`src/rtl/btn_press_pkg.sv`:
```
`default_nettype none
// ============================================================================
// Module      : btn_press_pkg
// Description : Shared state encoding, default parameter values and a
//               counter-width helper for the button press controller.
// Revision    : 1.0 - initial release
// ============================================================================
package btn_press_pkg;

  // Per-channel press classifier states
  typedef enum logic [1:0] {
    IDLE    = 2'd0,
    PRESSED = 2'd1,
    HELD    = 2'd2
  } btn_state_e;

  // Default parameter values for the controller
  localparam int c_DEF_N_BTN       = 4;
  localparam int c_DEF_COUNT_MAX   = 25000000;
  localparam int c_DEF_DEB_CYCLES  = 500000;
  localparam int c_DEF_HOLD_TICKS  = 10;
  localparam int c_DEF_ACTIVE_HIGH = 1;

  // Width of the hold-tick counter; HOLD_TICKS is capped at 255
  localparam int c_HOLD_W = 8;

  // Bits needed to hold values 0..max_val (never less than one bit)
  function automatic int cnt_width(input int max_val);
    return (max_val < 2) ? 1 : $clog2(max_val + 1);
  endfunction

endpackage
`default_nettype wire

```
`src/rtl/btn_tick_gen.sv`:
```
`default_nettype none
// ============================================================================
// Module      : btn_tick_gen
// Description : Free-running time base. Counts 0..COUNT_MAX-1 and raises
//               tick_o for the single cycle in which the count is at its top.
// Revision    : 1.0 - initial release
// ============================================================================
module btn_tick_gen
  import btn_press_pkg::*;
#(
  parameter int COUNT_MAX = c_DEF_COUNT_MAX
) (
  input  logic clk,
  input  logic rst,
  output logic tick_o
);

  localparam int                 c_CNT_W = cnt_width(COUNT_MAX - 1);
  localparam logic [c_CNT_W-1:0] c_LAST  = c_CNT_W'(COUNT_MAX - 1);

  logic [c_CNT_W-1:0] r_cnt;
  logic               w_last;

  assign w_last = (r_cnt == c_LAST);

  // Wrapping period counter; the tick is decoded from its terminal value
  always_ff @(posedge clk or posedge rst) begin
    if (rst) begin
      r_cnt <= '0;
    end else if (w_last) begin
      r_cnt <= '0;
    end else begin
      r_cnt <= r_cnt + 1'b1;
    end
  end

  assign tick_o = w_last;

endmodule
`default_nettype wire

```
`src/rtl/btn_press_ctrl.sv`:
```
`default_nettype none
// ============================================================================
// Module      : btn_press_ctrl
// Description : Multi-channel push-button front end. Each channel is
//               synchronised, polarity-normalised and debounced, then a
//               small FSM classifies presses as short (released before
//               HOLD_TICKS time-base ticks) or long (held that long).
// Revision    : 1.0 - initial release
// ============================================================================
module btn_press_ctrl
  import btn_press_pkg::*;
#(
  parameter int N_BTN       = c_DEF_N_BTN,
  parameter int COUNT_MAX   = c_DEF_COUNT_MAX,
  parameter int DEB_CYCLES  = c_DEF_DEB_CYCLES,
  parameter int HOLD_TICKS  = c_DEF_HOLD_TICKS,
  parameter int ACTIVE_HIGH = c_DEF_ACTIVE_HIGH
) (
  input  logic             clk,
  input  logic             rst,
  input  logic [N_BTN-1:0] btn_in,
  output logic [N_BTN-1:0] short_o,
  output logic [N_BTN-1:0] long_o,
  output logic [N_BTN-1:0] held_o,
  output logic [N_BTN-1:0] pressed_o,
  output logic             tick_o
);

  // Raw pin level of a released button; synchronisers reset to it so that
  // leaving reset never looks like an edge.
  localparam logic c_REL_LVL = (ACTIVE_HIGH != 0) ? 1'b0 : 1'b1;

  localparam int                  c_DEB_W    = cnt_width(DEB_CYCLES - 1);
  localparam logic [c_DEB_W-1:0]  c_DEB_LAST = c_DEB_W'(DEB_CYCLES - 1);
  localparam logic [c_HOLD_W-1:0] c_HOLD_LAST = c_HOLD_W'(HOLD_TICKS - 1);

  logic w_tick;

  btn_tick_gen #(
    .COUNT_MAX (COUNT_MAX)
  ) u_tick_gen (
    .clk    (clk),
    .rst    (rst),
    .tick_o (w_tick)
  );

  assign tick_o = w_tick;

  genvar i;
  generate
    for (i = 0; i < N_BTN; i++) begin : g_ch
      logic [1:0]          r_sync;
      logic                w_level;
      logic [c_DEB_W-1:0]  r_deb_cnt;
      logic                r_pressed;
      btn_state_e          r_state;
      btn_state_e          w_state_nxt;
      logic [c_HOLD_W-1:0] r_hold;
      logic [c_HOLD_W-1:0] w_hold_nxt;
      logic                w_short;
      logic                w_long;

      // Two-flop synchroniser for the asynchronous pin
      always_ff @(posedge clk or posedge rst) begin
        if (rst) begin
          r_sync <= {2{c_REL_LVL}};
        end else begin
          r_sync <= {r_sync[0], btn_in[i]};
        end
      end

      // 1 means "pressed" regardless of pin polarity
      assign w_level = (ACTIVE_HIGH != 0) ? r_sync[1] : ~r_sync[1];

      // Debounce: accept a new level only after DEB_CYCLES consecutive
      // disagreeing samples; any agreeing sample restarts the count.
      always_ff @(posedge clk or posedge rst) begin
        if (rst) begin
          r_deb_cnt <= '0;
          r_pressed <= 1'b0;
        end else if (w_level == r_pressed) begin
          r_deb_cnt <= '0;
        end else if (r_deb_cnt == c_DEB_LAST) begin
          r_deb_cnt <= '0;
          r_pressed <= w_level;
        end else begin
          r_deb_cnt <= r_deb_cnt + 1'b1;
        end
      end

      // Press classifier state and hold-tick counter registers
      always_ff @(posedge clk or posedge rst) begin
        if (rst) begin
          r_state <= IDLE;
          r_hold  <= '0;
        end else begin
          r_state <= w_state_nxt;
          r_hold  <= w_hold_nxt;
        end
      end

      // Next state and pulses; a release is checked before the final tick
      // so that a coincident release is reported as a short press.
      always_comb begin
        w_state_nxt = r_state;
        w_hold_nxt  = r_hold;
        w_short     = 1'b0;
        w_long      = 1'b0;
        case (r_state)
          IDLE: begin
            if (r_pressed) begin
              w_state_nxt = PRESSED;
              w_hold_nxt  = '0;
            end
          end
          PRESSED: begin
            if (!r_pressed) begin
              w_state_nxt = IDLE;
              w_short     = 1'b1;
            end else if (w_tick) begin
              w_hold_nxt = r_hold + 1'b1;
              if (r_hold == c_HOLD_LAST) begin
                w_state_nxt = HELD;
                w_long      = 1'b1;
              end
            end
          end
          HELD: begin
            // Counter is frozen here, so it can never wrap.
            if (!r_pressed) begin
              w_state_nxt = IDLE;
            end
          end
          default: begin
            w_state_nxt = IDLE;
          end
        endcase
      end

      assign short_o[i]   = w_short;
      assign long_o[i]    = w_long;
      assign held_o[i]    = (r_state == HELD);
      assign pressed_o[i] = r_pressed;
    end
  endgenerate

endmodule
`default_nettype wire

```
`config.mk`:
```
export PLATFORM = ihp-sg13g2
export DESIGN_NAME = btn_press_ctrl
export DESIGN_NICKNAME = d
export VERILOG_FILES = /design/src/rtl/btn_press_pkg.sv /design/src/rtl/btn_tick_gen.sv /design/src/rtl/btn_press_ctrl.sv
export SDC_FILE = /design/constraint.sdc
export NUM_CORES = 1
export LEC_CHECK = 0
export BUFFER_PORTS_ARGS = -buffer_cell sg13g2_buf_2
export CORE_ASPECT_RATIO = 0.7
export CORE_MARGIN = 22
export CORE_UTILIZATION = 60
export CTS_CLUSTER_SIZE = 5
export DETAILED_ROUTE_END_ITERATION = 10
export PLACE_DENSITY = 0.8
export RECOVER_POWER = 50
export SYNTH_ARGS = -nofsm -noshare
export SYNTH_HDL_FRONTEND = slang
export SYNTH_SLANG_ARGS = --single-unit
```
`constraint.sdc`:
```
create_clock -name clk -period 7.55 [get_ports clk]
set_clock_uncertainty 0.1 [all_clocks]
set_input_delay 1.51 -clock clk [delete_from_list [all_inputs] [get_ports clk]]
set_output_delay 1.51 -clock clk [all_outputs]
set_load 0.05 [all_outputs]
```
==> metrics.yaml, run 1 <==
logic_synthesis:
  synth_top_area_cell: "dfrbpq_1"
  synth_most_common_cell: "dfrbpq_1"
  syn_nets: 829
  syn_avg_cell_area_sq_um: 17.1
  syn_inst: 823
  ys.flop_type: "dfrbpq_1"
  netlist_area_sq_um: 14100
  yosys_warnings: 1
  post_synth_num_cell_types: 32
  yosys-top-cells-count: "dfrbpq_1 (153), nor2_1 (113), nand2_1 (68)"
  seq_area_frac_synth_pct: 53.2
  synth_top_area_share_pct: 53.2
  synth_seq_cells: 153
  synth_area_leaders: "dfrbpq_1 (53%), nor2_1 (5.8%), xnor2_1 (5.3%)"
floorplan:
  die_y_um: 172
  initial_core_util_pct: 61.8
  coreArea_sq_um: 22800
  pin_count: 23
  taps: 0
  die-area_sq_um: 39100
  die_w_um: 227
  placement_rows: 33
clock_tree:
  tritoncts: "built"
  clkLatencyLatePin_ns: 0.37
  clkTransAtPathRegs_ns: 0.03
  cts_hold_buffers: 0
  root_buffer: "buf_8"
  htree_levels: 5
  numClockSinks: 153
  cts_buffers: 49
  clk_path_buf_depth: 3
  cts_resized: 0
  cts_setup_buffers: 0
place:
  port_buffers: 22
  placed_cells: 834
  place_ws_ns: 4.27
  gp_congestion: 0.485
  dp_hpwl_um: 16300
grt:
  track_usage_pct: 7.93
  grt_use_metal2_pct: 21.4
  grt_pass1_vias: 5989
  top_usage_layer: "Metal2"
  antenna_found_initial: 0
  grt_max_degree: 17
  metal3_usage_pct: 11.5
  grtUsagemetal4_pct: 0.0695
  grt_pass1_wl_um: 37200
  grt-ovfl-total: 0
status:
  status: "complete, but fails checks"
  violations: "max-fanout violations"
route:
  wl_um: 22600
  drt_iter0_drc: 499
  drtAntennaViolNets: 0
  wl_metal3_um: 9620
  routed_via_density: 6.78
  route.metal4.wl_um: 752
  first_pass_iters: 5
  routed-via-count: 6030
  routedLengthmetal2_um: 12300
  drcViolationCount: 0
  wire_per_inst_um: 25.4
cells_and_area:
  antenna_cells: 0
  syn2layout_area_growth_pct: 10.6
  fin_nets: 891
  fin_cells: 890
  drive_gt1_share_pct: 8.09
  final.fill_count: 1026
pwr:
  p_per_area_nw_per_um2: 131
  peakVddDrop_uv: 2810
  p_leak_nw: 554
timing:
  tns_ns: 0
  fin_ws_ns: 3.64
  max_freq_ghz: 0.256
  fin_crit_sh_pct: 51.7
  drv_fanout: 1
  setup_viol: 0
  period_needed_ns: 3.91
  hold_viol: 0
  max_slew.worst_pin.slew_ns: 0.663
  slew_headroom_pct: 73.6
  rsz0062_at_grt: "no"
  slew_viol_final: 0
worst_setup_path:
  end_kind: "output port"
  path_max_fanout: 7
  critical_path.startpoint_type: "flop"
  reg2regPathDepth: 8
  path_class: "reg -> out"
  worstPathArrival_ns: 2.30
  cp_data_required_time_ns: 5.94
min_path:
  hp-class: "reg -> reg"
  hold_path_depth: 0
job:
  timing.max_cap.violations: 0
==> critical path, stage by stage (launching register included) <==
cell	delay [ns]
dfrbpq_1	0.22
nand4_1	0.21
nor4_1	0.41
buf_1	0.24
nand3_1	0.30
nor4_1	0.26
and2_1	0.14
buf_2	0.15
==> per-stage QoR <==
step	cell area (sq um)	hold slack, ns	power, mW	utilization, %
after floorplan	14100	0.0836	1.14	-
after global placement	14100	0.0873	1.14	61.9
after detailed placement	14100	0.0865	1.14	61.9
after CTS	15700	0.0960	2.04	68.7
after global routing	15600	0.0991	2.09	68.4
final	15600	0.0937	2.04	68.4
==> cells in the final DEF (no fill, tap or decap), drive strengths merged <==
master,Yosys,final
nor3,31,31
nand3,56,56
or4,16,16
xor2,48,48
dfrbpq,153,153
a22oi,2,2
xnor2,51,51
o21ai,36,36
a21o,7,7
nor2b,8,8
or2,3,3
nor4,25,25
and2,17,17
nor2,113,113
and3,5,5
mux2,5,5
a21oi,11,11
or3,11,11
buf,56,116
nand4,43,43
nand2b,15,15
and4,6,6
inv,36,43
nand3b,1,1
nand2,68,68
==> power breakdown <==
| part | switching, mW | total, mW | internal (mW) |
|---|---|---|---|
| sequential | 0.00420 | 1.11 | 1.10 |
| combinational | 0.0165 | 0.0227 | 0.00617 |
| clock | 0.279 | 0.910 | 0.630 |
==> layout make-up <==
type	instances	area [sq um]	area share, %
flip-flops and latches	153	7500	48.1
multi-input cells	578	5840	37.4
clock buffers	49	1500	9.65
repair buffers	67	526	3.37
inverters	36	196	1.26
clock inverters	7	38.1	0.244
==> flip-flops by register name, summed over array words and instances, names as in the netlist <==
register          cells
u_tick_gen.r_cnt     25
g_ch.r_sync           8
g_ch.r_state          8
g_ch.r_pressed        4
g_ch.r_deb_cnt       76
g_ch.r_hold          32
==> kinds of logic after synthesis <==
logic type	share of synthesized area, %
AO/OA/AOI/OAI	3.81
XOR/XNOR	10.2
buffers and inverters	4.93
flip-flops	53.2
multiplexers	0.643
AND/OR/NAND/NOR	27.3
==> final timing paths <==
| check | startpoint | endpoint | slack, ns |
|---|---|---|---|
| max | u_tick_gen.r_cnt[12] | long_o[2] | 3.64 |
| min | g_ch[1].r_sync[0] | g_ch[1].r_sync[1] | 0.09 |
| max reg2reg | u_tick_gen.r_cnt[12] | g_ch[2].r_hold[0] | 5.27 |
| min reg2reg | g_ch[1].r_sync[0] | g_ch[1].r_sync[1] | 0.09 |
| max in group asynchronous | rst | g_ch[3].r_hold[1] | 5.02 |
| min in group asynchronous | rst | g_ch[3].r_pressed | 1.33 |
==> metal layers <==
layer	vias up	share of wire [%]
Metal1	3030	-
Metal2	2833	54
Metal3	167	42
Metal4	0	3.3
Metal5	-	0
(Power assumes the default switching activity.)
==> run 2: changes to the inputs <==
--- a/config.mk
+++ b/config.mk
@@ -5,13 +5,14 @@
 export SDC_FILE = /design/constraint.sdc
 export NUM_CORES = 1
 export LEC_CHECK = 0
+export ABC_AREA = 1
 export BUFFER_PORTS_ARGS = -buffer_cell sg13g2_buf_2
 export CORE_ASPECT_RATIO = 0.7
 export CORE_MARGIN = 22
-export CORE_UTILIZATION = 60
+export CORE_UTILIZATION = 55
 export CTS_CLUSTER_SIZE = 5
 export DETAILED_ROUTE_END_ITERATION = 10
-export PLACE_DENSITY = 0.8
+export PLACE_DENSITY = 0.78
 export RECOVER_POWER = 50
 export SYNTH_ARGS = -nofsm -noshare
 export SYNTH_HDL_FRONTEND = slang
==> constraint.sdc (replaced) <==
create_clock -name clk -period 3.37 [get_ports clk]
set_clock_uncertainty 0.1 [all_clocks]
set_input_delay 0.674 -clock clk [delete_from_list [all_inputs] [get_ports clk]]
set_output_delay 0.674 -clock clk [all_outputs]
set_load 0.05 [all_outputs]
==> metrics.yaml, run 2 <==
timing:
  period_needed_ns: 2.91
  drv_fanout: 1  # unchanged
  max_freq_ghz: 0.343
  fin_ws_ns: 0.458  # -3.18 ns
  slew_headroom_pct: 80.0  # +6.4 points
  max_slew.worst_pin.slew_ns: 0.503  # -0.160 ns
  tns_ns: 0  # unchanged
  setup_viol: 0  # unchanged
  slew_viol_final: 0  # unchanged
  hold_viol: 0  # unchanged
  rsz0062_at_grt: "no"
  fin_crit_sh_pct: 86.4
min_path:
  hp-class: "reg -> reg"
  worstHoldStart: "g_ch[1].r_sync[0]"
  hold_path_depth: 0  # unchanged
  holdPathEnd: "g_ch[1].r_sync[1]"
pwr:
  p_per_area_nw_per_um2: 308  # +140%
  combPwrFrac_pct: 1.1  # about the same
  peakVddDrop_uv: 7540  # +170%
  p_sw_mw: 0.656  # +120%
  seq_power_share_pct: 54.4  # about the same
  clkPwrFrac_pct: 44.6  # about the same
  swShare_pct: 14.4  # -0.28 points
  intPower_mw: 3.89  # +120%
  p_leak_nw: 605  # +9.2%
cells_and_area:
  largest_reg_flops: 76  # unchanged
  layout_common_cells: "dfrbpq_1 (153), inv_1 (141), nor2_1 (139)"
  fin_nets: 909  # +2.0%
  multi_input_area_sq_um: 4570  # -22%
  regArea_sq_um: 7500  # unchanged
  drive_gt1_share_pct: 9.80  # +1.7 points
  largest_register: "g_ch.r_deb_cnt"
  final.fill_count: 1081  # +5.4%
  top_regs: "g_ch.r_deb_cnt (76), g_ch.r_hold (32), u_tick_gen.r_cnt (25)"
  syn2layout_area_growth_pct: 13.8
  antenna_cells: 0  # unchanged
  final_common_cell: "dfrbpq_1"
  finalInstanceArea_sq_um: 14800  # -5.4%
worst_setup_path:
  r2r_start: "u_tick_gen.r_cnt[0]"
  critical-path-slowest-cell: "nor3_1"
  reg2regPathDepth: 11  # +3
  cp_data_required_time_ns: 2.60  # -3.34 ns
  reg2reg_slack_ns: 0.77  # -4.50 ns
  path_class: "reg -> out"
  cpPeakStageDelay_ns: 0.24  # -0.17 ns
  reg2reg_to: "u_tick_gen.r_cnt[24]"
  crit_top_cell: "nand2_1"
  path_cells: "nand2_1 > nor3_1 > nand2_1 > nor2b_1 > nand2_1 > inv_1 > buf_1 > nand2_1 > nor2_1 > buf_2"
  critical_path.startpoint_type: "flop"
  worstPathArrival_ns: 2.14  # -0.16 ns
  path_max_fanout: 8  # +1
  end_kind: "output port"
floorplan:
  initial_core_util_pct: 56.7  # -5.1 points
  die-area_sq_um: 39200  # +0.26%
  die_w_um: 228  # +0.13%
  coreArea_sq_um: 22900  # +0.26%
  taps: 0  # unchanged
  pin_count: 23  # unchanged
  die_y_um: 172  # +0.12%
  placement_rows: 33  # unchanged
clock_tree:
  clkTransAtPathRegs_ns: 0.02  # about the same
  cts_setup_buffers: 0  # unchanged
  cts_hold_buffers: 0  # unchanged
  numClockSinks: 153  # unchanged
  tritoncts: "built"
  clkLatencyLatePin_ns: 0.36  # about the same
  htree_levels: 5  # unchanged
  clk_path_buf_depth: 3  # unchanged
  cts_buffers: 49  # unchanged
  root_buffer: "buf_8"
  cts_resized: 0  # unchanged
route:
  drtAntennaViolNets: 0  # unchanged
  routed-via-count: 5484  # -9.1%
  drt_iter0_drc: 223  # -55%
  drcViolationCount: 0  # unchanged
  wire_per_inst_um: 20.8  # -18%
  first_pass_iters: 4  # -1
  routed_via_density: 6.04  # -11%
  wl_um: 18800  # -17%
status:
  violations: "max-fanout violations"
  status: "complete, but fails checks"
logic_synthesis:
  synth_top_area_cell: "dfrbpq_1"
  synth_most_common_cell: "dfrbpq_1"
  yosys_warnings: 1  # unchanged
  post_synth_num_cell_types: 29  # -9.4%
  synth_area_leaders: "dfrbpq_1 (58%), nor2_1 (7.8%), nor3_1 (7.1%)"
  yosys-top-cells-count: "dfrbpq_1 (153), nor2_1 (139), inv_1 (134)"
  syn_avg_cell_area_sq_um: 15.9  # -7.5%
  netlist_area_sq_um: 13000  # -8.0%
  syn_inst: 818  # -0.61%
  syn_nets: 824  # -0.60%
  ys.flop_type: "dfrbpq_1"
  synth_seq_cells: 153  # unchanged
  synth_top_area_share_pct: 57.8  # +4.6 points
  seq_area_frac_synth_pct: 57.8  # +4.6 points
job:
  timing.max_cap.violations: 0  # unchanged
grt:
  antenna_found_initial: 0  # unchanged
  grt_pass1_wl_um: 32400  # -13%
  grt_max_degree: 17  # unchanged
  grt_pass1_vias: 5748  # -4.0%
  track_usage_pct: 6.81  # -1.1 points
  grt-ovfl-total: 0  # unchanged
place:
  place_ws_ns: 0.972  # -3.29 ns
  placed_area_sq_um: 13300  # -6.2%
  gp_congestion: 0.468  # -3.5%
  dp_hpwl_um: 13500  # -17%
  port_buffers: 22  # unchanged
## run 2: cell types whose count changed after synthesis, moves of 11 or more
| cell | change |
|---|---|
| a21oi_1 | +21 |
| and2_1 | -13 |
| buf_1 | -30 |
| inv_1 | +98 |
| nand2_1 | +13 |
| nand3_1 | -36 |
| nand4_1 | -31 |
| nor2_1 | +26 |
| nor2b_1 | +11 |
| nor3_1 | +74 |
| or4_1 | -15 |
| xnor2_1 | -44 |
| xor2_1 | -41 |
## run 2: layer usage
metal	wire length, um	track usage, %	share of wire [%]
Metal5	0	0	0
Metal4	323	0	1.7
Metal3	8840	11.6	47
Metal2	9680	16.2	51
## run 2: final cells by class
type	count	share of cell area, %
clock buffer	49	10.2
clock inverter	7	0.258
inverter	135	4.99
multi-input combinational	512	30.9
sequential	153	50.8
timing repair buffer	52	2.83
## run 2: through the flow
step	hold WS, ns	cells	power (mW)	util [%]
4_1_cts	0.0929	908	4.56	64.7
5_1_grt	0.0989	908	4.66	64.5
6_report	0.0926	908	4.55	64.5
3_5_place_dp	0.0860	852	2.54	58.0
2_1_floorplan	0.0836	818	2.53	-
3_3_place_gp	0.0849	852	2.54	58.0
## run 2: critical path, delay by kind of cell (launching register included)
kind                   cells  cell delay (ns)
and+or+nand+nor            7             0.99
buffers and inverters      3             0.58
DFF                        1             0.20
## run 2: logic make-up after synthesis
| family | synth area share [%] |
|---|---|
| xor gates and xnor gates | 1.57 |
| DFF | 57.8 |
| buffers and inverters | 6.69 |
| and+or+nand+nor | 28.6 |
| AOI/OAI and AO/OA | 4.62 |
| muxes | 0.700 |
## run 2: worst max-delay path by stage
stage | startpoint | to | slack, ns | cells past startpoint
floorplan | rst | g_ch[0].r_deb_cnt[0] | 1.06 | 1
global placement | u_tick_gen.r_cnt[0] | long_o[3] | 1.04 | 10
detailed placement | u_tick_gen.r_cnt[0] | g_ch[3].r_hold[6] | 0.97 | 13
CTS | u_tick_gen.r_cnt[0] | long_o[3] | 0.57 | 10
global route | u_tick_gen.r_cnt[0] | long_o[3] | 0.24 | 10
finish | u_tick_gen.r_cnt[0] | long_o[3] | 0.46 | 10
## run 2: power by group through the flow
stage	sequential, mW	clock, mW	combinational [mW]
after detailed placement	2.49	0	0.0490
final	2.47	2.03	0.0482
after global routing	2.47	2.13	0.0546
after global placement	2.49	0	0.0484
after CTS	2.47	2.04	0.0498
after floorplan	2.49	0	0.0307
==> run 3: changes to the inputs <==
--- a/config.mk
+++ b/config.mk
@@ -8,7 +8,7 @@
 export ABC_AREA = 1
 export BUFFER_PORTS_ARGS = -buffer_cell sg13g2_buf_2
 export CORE_ASPECT_RATIO = 0.7
-export CORE_MARGIN = 22
+export CORE_MARGIN = 20
 export CORE_UTILIZATION = 55
 export CTS_CLUSTER_SIZE = 5
 export DETAILED_ROUTE_END_ITERATION = 10
@@ -16,4 +16,5 @@
 export RECOVER_POWER = 50
 export SYNTH_ARGS = -nofsm -noshare
 export SYNTH_HDL_FRONTEND = slang
+export SYNTH_HIERARCHICAL = 1
 export SYNTH_SLANG_ARGS = --single-unit
==> metrics.yaml, run 3 <==
status:
  status: "complete, but fails checks"
  violations: "max-fanout violations"
timing:
  hold_ws_ns: 0.0896  # -0.00304 ns
  fin_crit_sh_pct: 81.7  # -4.7 points
  drv_fanout: 1  # unchanged
  slew_headroom_pct: 87.8  # +7.8 points
  slew_viol_final: 0  # unchanged
  hold_viol: 0  # unchanged
  max_freq_ghz: 0.363  # +5.8%
  rsz0062_at_grt: "no"
  max_slew.worst_pin.slew_ns: 0.306  # -0.197 ns
  period_needed_ns: 2.75  # -0.158 ns
  tns_ns: 0  # unchanged
  setup_viol: 0  # unchanged
logic_synthesis:
  syn_avg_cell_area_sq_um: 15.7  # -1.2%
  yosys_warnings: 4  # +3
  post_synth_num_cell_types: 26  # -10%
  synth_seq_cells: 153  # unchanged
  synth_top_area_share_pct: 57.4  # -0.39 points
  synth_top_area_cell: "dfrbpq_1"
  ys.flop_type: "dfrbpq_1"
  synth_area_leaders: "dfrbpq_1 (57%), nor2_1 (8.4%), nor3_1 (6.7%)"
  yosys-top-cells-count: "dfrbpq_1 (153), inv_1 (152), nor2_1 (152)"
  synth_mux_area_share_pct: 0.556  # -0.14 points
  synth_simple_gate_area_share_pct: 29.2  # +0.53 points
  synth_compound_area_share_pct: 4.04  # -0.57 points
  seq_area_frac_synth_pct: 57.4  # -0.39 points
  syn_inst: 834  # +2.0%
  netlist_area_sq_um: 13100  # +0.69%
  synthXorXnorAreaFrac_pct: 1.45  # -0.12 points
  synth_comb_area_leader: "simple AND/OR/NAND/NOR gates"
  synth_most_common_cell: "dfrbpq_1"
  syn_nets: 840  # +1.9%
worst_setup_path:
  path_cells: "nand2_1 > nor3_1 > nand2_1 > nor2b_1 > inv_1 > nor2_1 > buf_1 > nand2_1 > nor2_1 > buf_2"
  path_class: "reg -> out"
  cp_data_required_time_ns: 2.60  # about the same
  critical-path-slowest-cell: "nor3_1"
  critical_path_buf_inv_count: 3  # unchanged
  cpPeakStageDelay_ns: 0.24  # about the same
  crit_top_cell: "nand2_1"
  worstPathArrival_ns: 1.98  # -0.16 ns
  crit_family: "simple AND/OR/NAND/NOR gates"
  end_kind: "output port"
  critical_path.startpoint_type: "flop"
  path_max_fanout: 6  # -2
grt:
  grt-ovfl-total: 0  # unchanged
  grt_pass1_vias: 5566  # -3.2%
  antenna_found_initial: 0  # unchanged
  grt_max_degree: 17  # unchanged
  grt_pass1_wl_um: 31600  # -2.3%
  track_usage_pct: 6.85  # +0.038 points
floorplan:
  pin_count: 23  # unchanged
  taps: 0  # unchanged
  die_w_um: 224  # -1.5%
  placement_rows: 33  # unchanged
  die_y_um: 169  # -2.1%
  initial_core_util_pct: 56.9  # +0.24 points
  die-area_sq_um: 37900  # -3.5%
  coreArea_sq_um: 22900  # +0.26%
cells_and_area:
  final_common_cell: "inv_1"
  syn2layout_area_growth_pct: 13.6
  top_regs: "g_ch.r_deb_cnt (76), g_ch.r_hold (32), u_tick_gen/r_cnt (25)"
  antenna_cells: 0  # unchanged
  largest_reg_flops: 76  # unchanged
  largest_register: "g_ch.r_deb_cnt"
  layout_common_cells: "inv_1 (159), dfrbpq_1 (153), nor2_1 (152)"
  final.fill_count: 1074  # -0.65%
  fin_nets: 924  # +1.7%
  drive_gt1_share_pct: 9.75  # -0.051 points
job:
  timing.max_cap.violations: 0  # unchanged
clock_tree:
  clkTransAtPathRegs_ns: 0.03  # about the same
  cts_setup_buffers: 0  # unchanged
  tritoncts: "built"
  clkLatencyLatePin_ns: 0.37  # about the same
  cts_hold_buffers: 0  # unchanged
  htree_levels: 5  # unchanged
  cts_buffers: 49  # unchanged
  root_buffer: "buf_8"
  cts_resized: 0  # unchanged
  clk_path_buf_depth: 3  # unchanged
  numClockSinks: 153  # unchanged
route:
  routed-via-count: 5412  # -1.3%
  drtAntennaViolNets: 0  # unchanged
  drt_iter0_drc: 169  # -24%
  wire_per_inst_um: 20.1  # -3.3%
  first_pass_iters: 4  # unchanged
  wl_um: 18500  # -1.7%
  routed_via_density: 5.86  # -2.9%
  drcViolationCount: 0  # unchanged
place:
  dp_hpwl_um: 13500  # +0.11%
  gp_congestion: 0.487  # +4.1%
  port_buffers: 22  # unchanged
pwr:
  p_leak_nw: 601  # -0.67%
  p_per_area_nw_per_um2: 306  # -0.63%
  peakVddDrop_uv: 4040  # -46%
min_path:
  hp-class: "reg -> reg"
## run 3: final timing paths
check / slack, ns / end / depth (start not counted) / startpoint
min reg2reg: 0.09 / g_ch[2].r_sync[1] / 0 / g_ch[2].r_sync[0]
max in group asynchronous: 1.86 / g_ch[3].r_deb_cnt[8] / 5 / rst
max reg2reg: 0.82 / g_ch[0].r_hold[7] / 19 / u_tick_gen/r_cnt[0]
min in group asynchronous: 0.48 / u_tick_gen/r_cnt[2] / 2 / rst
max: 0.62 / long_o[2] / 10 / u_tick_gen/r_cnt[0]
min: 0.09 / g_ch[2].r_sync[1] / 0 / g_ch[2].r_sync[0]
## run 3: stage by stage
step	total power, mW	cells	setup WS (ns)	area [sq um]	util (%)
4_1_cts	4.56	923	0.702	14900	64.9
3_3_place_gp	2.54	867	1.17	13300	58.2
6_report	4.54	923	0.617	14800	64.7
2_1_floorplan	2.53	834	0.199	13100	-
3_5_place_dp	2.54	867	0.991	13300	58.2
5_1_grt	4.65	923	0.365	14800	64.7
## run 3: final cells by class
cell class / instances / area [sq um] / share of cell area [%]
sequential: 153 / 7500 / 50.5
multi-input combinational: 510 / 4550 / 30.7
clock buffer: 49 / 1500 / 10.1
inverter: 152 / 827 / 5.58
timing repair buffer: 52 / 415 / 2.80
clock inverter: 7 / 38.1 / 0.257
## run 3: logic make-up (layout without fill, tap and decap cells)
kind of cell | count (synthesis) | count (layout)
AOI/OAI and AO/OA | 56 | 56
xor gates and xnor gates | 13 | 13
buffers and inverters | 171 | 260
DFF | 153 | 153
muxes | 4 | 4
and+or+nand+nor | 437 | 437
## run 3: report_power, final
part           internal (mW)  switching [mW]
Clock                   1.41           0.606
Sequential              2.47         0.00559
Combinational         0.0114          0.0374
Total                   3.89           0.649
## run 3: worst reg2reg max path, stage delays in order (launching register included)
cell and delay (ns):
dfrbpq_1 0.20, nand2_1 0.11, nor3_1 0.24, nand2_1 0.14
nor2b_1 0.10, inv_1 0.05, nor2_1 0.22, inv_1 0.20
a21oi_1 0.13, and3_1 0.16, nand2_1 0.07, nor2_1 0.12
nand2_1 0.07, inv_1 0.07, nand2_1 0.06, inv_1 0.06
nand2_1 0.07, nor2b_1 0.13, nor2_1 0.06, nor3_1 0.09
## run 3: metal layers
| layer | vias to the layer above | wire length [um] | global-route usage [%] |
|---|---|---|---|
| Metal1 | 2970 | - | - |
| Metal5 | - | 0 | 0 |
| Metal3 | 50 | 8640 | 11.6 |
| Metal2 | 2392 | 9610 | 16.3 |
| Metal4 | 0 | 275 | 0 |
